$ cat src/rtl/logic_op_arbiter.sv
// logic_op_arbiter: four-port round-robin arbiter feeding a shared registered bitwise logic unit
module logic_op_arbiter #(
  parameter int WIDTH = 8
) (
  input  logic               clk,
  input  logic               rst,
  input  logic [3:0]         req_valid,
  input  logic [11:0]        req_op,
  input  logic [4*WIDTH-1:0] req_a,
  input  logic [4*WIDTH-1:0] req_b,
  output logic [3:0]         req_ready,
  output logic               resp_valid,
  input  logic               resp_ready,
  output logic [1:0]         resp_id,
  output logic [WIDTH-1:0]   resp_data,
  output logic               resp_err,
  output logic               busy
);
  typedef enum logic [1:0] {IDLE, EXEC, RESP} state_t;
  state_t state, state_nxt;
  logic [1:0] ptr, gid, idx, id_q;
  logic found, accept;
  logic [2:0] op_q;
  logic [WIDTH-1:0] a_q, b_q, res;
  always_comb begin
    gid = ptr;
    idx = ptr;
    found = 1'b0;
    for (int k = 0; k < 4; k++) begin
      idx = ptr + 2'(k);
      if (!found && req_valid[idx]) begin
        gid = idx;
        found = 1'b1;
      end
    end
  end
  assign accept = state == IDLE && found;
  assign req_ready = accept ? 4'b0001 << gid : 4'b0000;
  assign busy = state != IDLE;
  assign res = op_q == 3'd0 ? a_q & b_q :
               op_q == 3'd1 ? a_q | b_q :
               op_q == 3'd2 ? ~a_q :
               op_q == 3'd3 ? ~(a_q & b_q) :
               op_q == 3'd4 ? ~(a_q | b_q) :
               op_q == 3'd5 ? a_q ^ b_q :
               op_q == 3'd6 ? ~(a_q ^ b_q) : '0;
  always_comb begin
    state_nxt = state == IDLE ? (accept ? EXEC : IDLE) :
                state == EXEC ? RESP :
                (resp_ready ? IDLE : RESP);
  end
  always_ff @(posedge clk or posedge rst) begin
    if (rst) begin
      state <= IDLE;
      ptr <= '0;
      op_q <= '0;
      a_q <= '0;
      b_q <= '0;
      id_q <= '0;
      resp_valid <= 1'b0;
      resp_id <= '0;
      resp_data <= '0;
      resp_err <= 1'b0;
    end else begin
      state <= state_nxt;
      if (accept) begin
        op_q <= req_op[3*gid +: 3];
        a_q <= req_a[WIDTH*gid +: WIDTH];
        b_q <= req_b[WIDTH*gid +: WIDTH];
        id_q <= gid;
        ptr <= gid + 2'd1;
      end
      if (state == EXEC) begin
        resp_data <= res;
        resp_err <= &op_q;
        resp_id <= id_q;
        resp_valid <= 1'b1;
      end else if (state == RESP && resp_ready) begin
        resp_valid <= 1'b0;
      end
    end
  end
endmodule

$ cat config.mk
export PLATFORM = ihp-sg13g2
export DESIGN_NAME = logic_op_arbiter
export DESIGN_NICKNAME = d
export VERILOG_FILES = /design/src/rtl/logic_op_arbiter.sv
export SDC_FILE = /design/constraint.sdc
export NUM_CORES = 1
export LEC_CHECK = 0
export BUFFER_PORTS_ARGS = -buffer_cell sg13g2_buf_2
export CAP_MARGIN = 20
export CORE_MARGIN = 20
export CORE_UTILIZATION = 57
export DETAILED_ROUTE_END_ITERATION = 16
export PLACE_DENSITY = 0.94
export RECOVER_POWER = 100
export SETUP_SLACK_MARGIN = 0.05
export SLEW_MARGIN = 20
export SYNTH_ARGS = -nofsm -noshare
export SYNTH_HDL_FRONTEND = slang
export SYNTH_SLANG_ARGS = --single-unit
$ cat constraint.sdc
create_clock -name clk -period 1.9 [get_ports clk]
set_input_delay 0.095 -clock clk [delete_from_list [all_inputs] [get_ports clk]]
set_output_delay 0.095 -clock clk [all_outputs]
set_load 0.01 [all_outputs]
==> run_results.csv, run 1 <==
group,metric,value,unit
floorplan,die_h,132,um
drt,drt-initial-drc-count,203,
drt,drc,0,
clock_network,cts_tree,"done",
yosys,mappedNetlistNets,428,
clock_network,hold_buffers,0,
power_and_ir_drop,power_density,635,mW/mm^2
yosys,ys_ff_latch,37,
worst_setup_path,crit_path_top_delay_cell,"and3_1",
place,dp_hpwl,9350,um
global_route,antenna_found_initial,0,
place,gp_congestion,0.602,
sta,slew_violations,0,
sta,finalWorstPathRequiredPeriod,1.52,ns
worst_setup_path,cp-end-kind,"register",
power_and_ir_drop,ir_drop,0.0111,V
worst_hold_path,hold_path_class,"in -> reg",
clock_network,clk_path_buf_depth,2,
global_route,grt-ovfl-total,0,
layout,area_growth,21.2,%
worst_setup_path,rr_endpoint,"b_q[5]$_DFFE_PP0P_",
floorplan,die_x,132,um
worst_setup_path,r2r_cells,7,
worst_setup_path,startpoint,"ptr[0]$_DFFE_PP0P_",
worst_setup_path,required,1.97,ns
sta,worst_pin_slew,0.329,ns
global_route,grt_pass1_wl,17300,um
yosys,synth_top_cell_area_share,37.9,%
clock_network,cts_setup_buffers,0,
drt,viasPerCell,5.87,
sta,finalClockSkew,0.00547,ns
worst_setup_path,reg2reg_from,"ptr[0]$_DFFE_PP0P_",
sta,final-hold-violation-count,0,
yosys,avgSynthCellArea,13.9,um^2
sta,drv_fanout,0,
drt,first_pass_iters,4,
yosys,synthCells,345,
worst_setup_path,cp-start-kind,"register",
drt,routed_wl,11100,um
clock_network,root_buffer,"buf_4",
power_and_ir_drop,p_leak,170,nW
layout,design_area,0.00580,mm^2
sta,relSlewSlack,86.9,%
worst_setup_path,critical-path-max-stage-delay,0.24,ns
sta,hold_slack,0.111,ns
global_route,grt_usage,8.95,%
worst_setup_path,cp_max_fo,8,
floorplan,io_pins,100,
place,portBuffers,99,
yosys,synth_seq_area_share,37.9,%
yosys,synth.distinct_cells,29,
clock_network,clkSinkCount,37,
clock_network,cts.htree.levels,3,
worst_setup_path,rrSetupSlack,0.38,ns
sta,fmax,660,MHz
layout,fillers,375,
worst_setup_path,critPathMostFrequentCell,"buf_1",
layout,layout-drive-gt1-share,19.9,%
clock_network,clk_latency,0.22,ns
yosys,yosys_warnings,1,
floorplan,fp.dieArea,0.0173,mm^2
clock_network,cts_made_buffers,9,
floorplan,core,0.00793,mm^2
worst_setup_path,critPathCapture,"b_q[5]$_DFFE_PP0P_",
drt,vias,2741,
run,maxCapViolCount,0,
floorplan,nWellTaps,0,
run_status,status,"finished clean",
floorplan,initial_core_util,60.4,%
yosys,synth_area,0.00479,mm^2
drt,antenna_left,0,
clock_network,clk_pin_slew,0.04,ns
sta,setup_viol,0,
place,placed_area,0.00569,mm^2
worst_setup_path,worst-setup-path-type,"reg -> reg",
yosys,synthTopCellsByArea,"dfrbpq_1 38%, a221oi_1 8.2%, o21ai_1 8.1%",
floorplan,rows,23,
sta,rsz0062_at_grt,"false",
yosys,synth.largest_area_cell,"dfrbpq_1",
global_route,grt_max_degree,9,
layout,diodes,0,
drt,wl_per_cell,23.7,um
worst_setup_path,cp_cell_sequence,"nand2b_1, a21o_1, and3_1, buf_1, buf_1, o21ai_1, a221oi_1",
sta,fin_crit_sh,79.8,%
layout,fin_nets,549,
clock_network,cts-resized-gates,0,
global_route,grt_pass1_vias,2749,
worst_setup_path,cp.arrival,1.58,ns
sta,tns,0,ns
## cells by family after synthesis
logic type      after synthesis  synth area share [%]
mux                          21                  7.96
simple gates                110                  20.6
compound gates               85                  19.5
xor+xnor                      6                  1.82
flops                        37                  37.9
buf+inv                      86                  12.3
## Yosys cell counts, drive strengths merged
| master | instances |
|---|---|
| a21o | 4 |
| a21oi | 11 |
| a221oi | 27 |
| and2 | 1 |
| and3 | 6 |
| buf | 25 |
| dfrbpq | 37 |
| inv | 61 |
| mux2 | 21 |
| nand2 | 19 |
| nand2b | 8 |
| nand3 | 10 |
| nand3b | 1 |
| nand4 | 20 |
| nor2 | 30 |
| nor2b | 5 |
| nor3 | 7 |
| o21ai | 43 |
| or2 | 2 |
| or3 | 1 |
| xnor2 | 1 |
| xor2 | 5 |
## per-layer routing
metal	GRT usage [%]	vias to the layer above	routed length [um]
Metal1	-	1463	-
Metal2	23.1	1200	5730
Metal3	13.8	78	4940
Metal4	0.0540	0	409
Metal5	0	-	0
## metrics by stage
stage / total power (W) / setup WS [ns] / utilization, % / cells
3_3_place_gp: 0.00326 / 0.553 / 71.8 / 455
2_1_floorplan: 0.00294 / 0.784 / - / 345
3_5_place_dp: 0.00336 / 0.416 / 71.8 / 455
6_report: 0.00368 / 0.385 / 73.2 / 467
5_1_grt: 0.00393 / 0.274 / 73.2 / 467
4_1_cts: 0.00372 / 0.401 / 73.7 / 467
## report_power, final
part	internal [W]	switching [W]	total, W
logic	0.000692	0.000855	0.00155
clock network	0.000178	0.000170	0.000348
registers	0.00155	0.000234	0.00179
total	0.00242	0.00126	0.00368
## registers in the layout, indices dropped and copies added (netlist names)
signal and flops:
resp_err 1, a_q 8, state 2, id_q 2, resp_valid 1, b_q 8
ptr 2, resp_id 2, op_q 3, resp_data 8
## worst max-delay path: cells and delay by family (launching register included)
family	cells	cell delay (ns)
simple gates	2	0.33
compound gates	3	0.43
buf+inv	2	0.38
flops	1	0.21
## placed cells by master (no fill, tap or decap), types with 5 or more instances in the layout
cell type / n
buf_2: 82
inv_1: 64
buf_1: 53
o21ai_1: 43
dfrbpq_1: 37
nor2_1: 29
a221oi_1: 27
mux2_1: 21
nand4_1: 20
nand2_1: 18
a21oi_1: 11
nand3_1: 10
buf_4: 9
nand2b_1: 8
nor3_1: 7
and3_1: 6
nor2b_1: 5
xor2_1: 5
## final cells by class
cell class	instances	area, um^2	share of cell area [%]
clock buffer	9	131	2.25
clock inverter	3	16.3	0.281
inverter	61	332	5.72
multi-input combinational	222	2380	41.1
sequential	37	1810	31.2
timing repair buffer	135	1130	19.4
## worst min-delay path by stage
| stage | startpoint | to | slack [ns] | depth (start not counted) |
|---|---|---|---|---|
| after global placement | resp_data[6]$_DFFE_PP0P_ | resp_data[6]$_DFFE_PP0P_ | 0.27 | 2 |
| after detailed placement | resp_data[4]$_DFFE_PP0P_ | resp_data[4]$_DFFE_PP0P_ | 0.28 | 2 |
| final | resp_ready | state[1]$_DFF_PP0_ | 0.11 | 3 |
| after CTS | resp_ready | state[1]$_DFF_PP0_ | 0.10 | 3 |
| after floorplan | resp_ready | resp_valid$_DFFE_PP0P_ | 0.25 | 3 |
| after global routing | req_op[7] | op_q[1]$_DFFE_PP0P_ | 0.10 | 3 |
No activity file was read; power rests on OpenSTA's default activity.
==> run 2: changes to the inputs <==
--- a/config.mk
+++ b/config.mk
@@ -5,12 +5,13 @@
 export SDC_FILE = /design/constraint.sdc
 export NUM_CORES = 1
 export LEC_CHECK = 0
+export ABC_AREA = 1
 export BUFFER_PORTS_ARGS = -buffer_cell sg13g2_buf_2
 export CAP_MARGIN = 20
 export CORE_MARGIN = 20
-export CORE_UTILIZATION = 57
+export CORE_UTILIZATION = 53
 export DETAILED_ROUTE_END_ITERATION = 16
-export PLACE_DENSITY = 0.94
+export PLACE_DENSITY = 0.88
 export RECOVER_POWER = 100
 export SETUP_SLACK_MARGIN = 0.05
 export SLEW_MARGIN = 20
==> constraint.sdc (replaced) <==
create_clock -name clk -period 1.5 [get_ports clk]
set_input_delay 0.075 -clock clk [delete_from_list [all_inputs] [get_ports clk]]
set_output_delay 0.075 -clock clk [all_outputs]
set_load 0.01 [all_outputs]
==> run 2 against run 1 <==
The flow now finishes with violations (negative setup slack); clock-buffer cell count unchanged; via count increased by 42%; sequential share of layout area decreased by 6.3 points; final cell count increased by 30%; die area increased by 7.5%; critical endpoint is now b_q[7]$_DFFE_PP0P_; worst hold slack improved by 0.024 ns; area after synthesis increased by 3.0%; register-to-register slack got worse by 0.91 ns; worst setup slack got worse by 0.91 ns.
==> run_results.csv, run 2 <==
group,metric,value,unit
run_status,status,"complete, but fails checks",
run_status,violations,"negative setup slack",
place,dp_hpwl,10800,um
place,gp_congestion,0.618,
drt,drt-initial-drc-count,397,
sta,setup_viol,27,
layout,final_common_cell,"buf_2",
clock_network,clkSinkCount,37,
clock_network,clk_latency,0.22,ns
floorplan,fp.dieArea,0.0186,mm^2
yosys,synth_common_cells,"81 x nand3_1, 72 x nand2_1, 50 x nor2_1",
worst_setup_path,rr_endpoint,"b_q[7]$_DFFE_PP0P_",
sta,relSlewSlack,86.7,%
drt,routed_wl,17400,um
clock_network,root_buffer,"buf_4",
sta,worst_pin_slew,0.334,ns
floorplan,die_h,136,um
drt,drc,0,
yosys,yosysMostFrequentCell,"nand3_1",
yosys,synthTopCellsByArea,"dfrbpq_1 37%, nand3_1 15%, nand2_1 11%",
layout,layout_common_cells,"98 x buf_2, 81 x nand3_1, 73 x buf_1",
yosys,ys_ff_latch,37,
yosys,avgSynthCellArea,11.9,um^2
yosys,synth_top_cell_area_share,36.7,%
run,maxCapViolCount,0,
yosys,synth_seq_area_share,36.7,%
drt,viasPerCell,6.41,
floorplan,initial_core_util,56.6,%
yosys,mappedNetlistNets,498,
global_route,grt_pass1_vias,3477,
clock_network,clk_pin_slew,0.05,ns
floorplan,io_pins,100,
layout,diodes,0,
sta,rsz0062_at_grt,"true",
sta,fmax,495,MHz
place,place_ws,-0.205,ns
sta,fin_crit_sh,135,%
worst_hold_path,hold_path_class,"in -> async",
floorplan,nWellTaps,0,
worst_setup_path,critPathCapture,"b_q[7]$_DFFE_PP0P_",
layout,layout-drive-gt1-share,32.3,%
sta,finalWorstPathRequiredPeriod,2.02,ns
worst_setup_path,cp.arrival,2.10,ns
floorplan,die_x,136,um
sta,setup_ws,-0.522,ns
drt,first_pass_iters,5,
worst_setup_path,reg2reg_from,"ptr[0]$_DFFE_PP0P_",
place,placed_area,0.00635,mm^2
yosys,synth.largest_area_cell,"dfrbpq_1",
global_route,grt_pass1_wl,22700,um
clock_network,cts_tree,"done",
global_route,antenna_found_initial,0,
clock_network,clk_path_buf_depth,2,
worst_setup_path,cp-end-kind,"register",
clock_network,cts.htree.levels,3,
layout,area_growth,47.9,%
worst_setup_path,r2r_cells,18,
layout,reg.largest.list,"a_q: 8 flops, b_q: 8 flops, resp_data: 8 flops",
clock_network,cts_made_buffers,9,
worst_setup_path,cp_max_fo,8,
drt,antenna_left,0,
drt,wl_per_cell,28.5,um
floorplan,rows,24,
floorplan,core,0.00871,mm^2
sta,finalClockSkew,0.00827,ns
worst_setup_path,cp-start-kind,"register",
sta,final-hold-violation-count,0,
global_route,grt_usage,11.1,%
worst_setup_path,startpoint,"ptr[0]$_DFFE_PP0P_",
global_route,grt-ovfl-total,0,
yosys,yosys_warnings,1,
global_route,grt_max_degree,9,
layout,fin_nets,691,
worst_setup_path,worst-setup-path-type,"reg -> reg",
yosys,synth.distinct_cells,24,
yosys,synthCells,415,
layout,postLayoutCoreUtil,83.8,%
sta,drv_fanout,0,
place,portBuffers,99,
yosys,ys.flop_type,"dfrbpq_1",
sta,slew_violations,0,
worst_setup_path,required,1.58,ns
layout,design_area,0.00730,mm^2
drt,vias,3903,
yosys,synth_area,0.00493,mm^2
worst_setup_path,rrSetupSlack,-0.52,ns
[run 2: cell types whose count changed after synthesis, sizes merged, moves of 17 or more]
| cell | before | now |
|---|---|---|
| nand2 | 19 | 75 |
| a221oi | 27 | 0 |
| nor2b | 5 | 38 |
| inv | 61 | 44 |
| nor2 | 30 | 52 |
| a21oi | 11 | 29 |
| nand3 | 10 | 81 |
| o21ai | 43 | 15 |
| mux2 | 21 | 0 |
| nand4 | 20 | 1 |
[run 2: worst min path at each step]
stage / start / to / slack, ns / cells past startpoint
4_1_cts: req_b[2] / b_q[2]$_DFFE_PP0P_ / 0.12 / 4
6_report: rst / a_q[1]$_DFFE_PP0P_ / 0.14 / 2
3_3_place_gp: resp_ready / state[1]$_DFF_PP0_ / 0.23 / 2
5_1_grt: req_op[4] / op_q[1]$_DFFE_PP0P_ / 0.12 / 4
2_1_floorplan: resp_ready / state[1]$_DFF_PP0_ / 0.15 / 1
3_5_place_dp: resp_ready / state[1]$_DFF_PP0_ / 0.23 / 2
[run 2: per-layer routing]
metal | global-route usage, % | share of wire (%) | vias up | wire length [um]
Metal5 | 0 | 0 | - | 0
Metal4 | 0.436 | 12 | 0 | 2130
Metal3 | 17.2 | 42 | 322 | 7320
Metal2 | 28.0 | 46 | 1807 | 7920
Metal1 | - | - | 1774 | -
[run 2: cell families after synthesis]
kind of cell	after synthesis	share of synthesized area [%]
XOR/XNOR	4	1.18
flip-flops	37	36.7
buffers and inverters	62	8.53
AO/OA/AOI/OAI	52	9.89
AND/OR/NAND/NOR	260	43.7
[run 2: stage by stage]
stage	std cells	hold WS (ns)	setup TNS, ns
2_1_floorplan	415	0.155	0
3_3_place_gp	562	0.228	-1.12
3_5_place_dp	562	0.225	-3.99
4_1_cts	591	0.123	-4.05
5_1_grt	609	0.120	-12.79
6_report	609	0.135	-10.39
[run 2: area by class of cell]
type,instances,area (um^2)
inverters,44,258
clock buffers,9,131
clock inverters,3,16.3
fillers,300,1410
multi-input cells,316,2890
repair buffers,200,2180
flip-flops and latches,37,1820
[run 2: what timing repair did]
| action | 4_1_cts | 5_1_grt |
|---|---|---|
| setup buffers | 16 | 21 |
| gates resized for setup | 46 | 47 |
| hold endpoints to repair | 1 | 0 |
| pin swaps | 18 | 35 |
| setup endpoints to repair | 27 | 27 |
| hold buffers | 1 | 0 |
[run 2: critical path, cell delays in order, from the launching register on]
cell,delay (ns)
dfrbpq_2,0.23
buf_8,0.10
nand2_1,0.08
nand2_2,0.09
nand2_2,0.07
nand2_2,0.07
nand3_1,0.15
buf_2,0.12
nand2_2,0.04
nand2_2,0.07
nand3_1,0.08
nand2_2,0.07
buf_8,0.10
nor2_2,0.12
buf_1,0.11
buf_1,0.09
a21oi_1,0.07
nor2b_1,0.10
nor2_1,0.10
Power of run 2 is not shown: default switching activity piles up to over one toggle a cycle in this logic, so the estimate is an artifact.
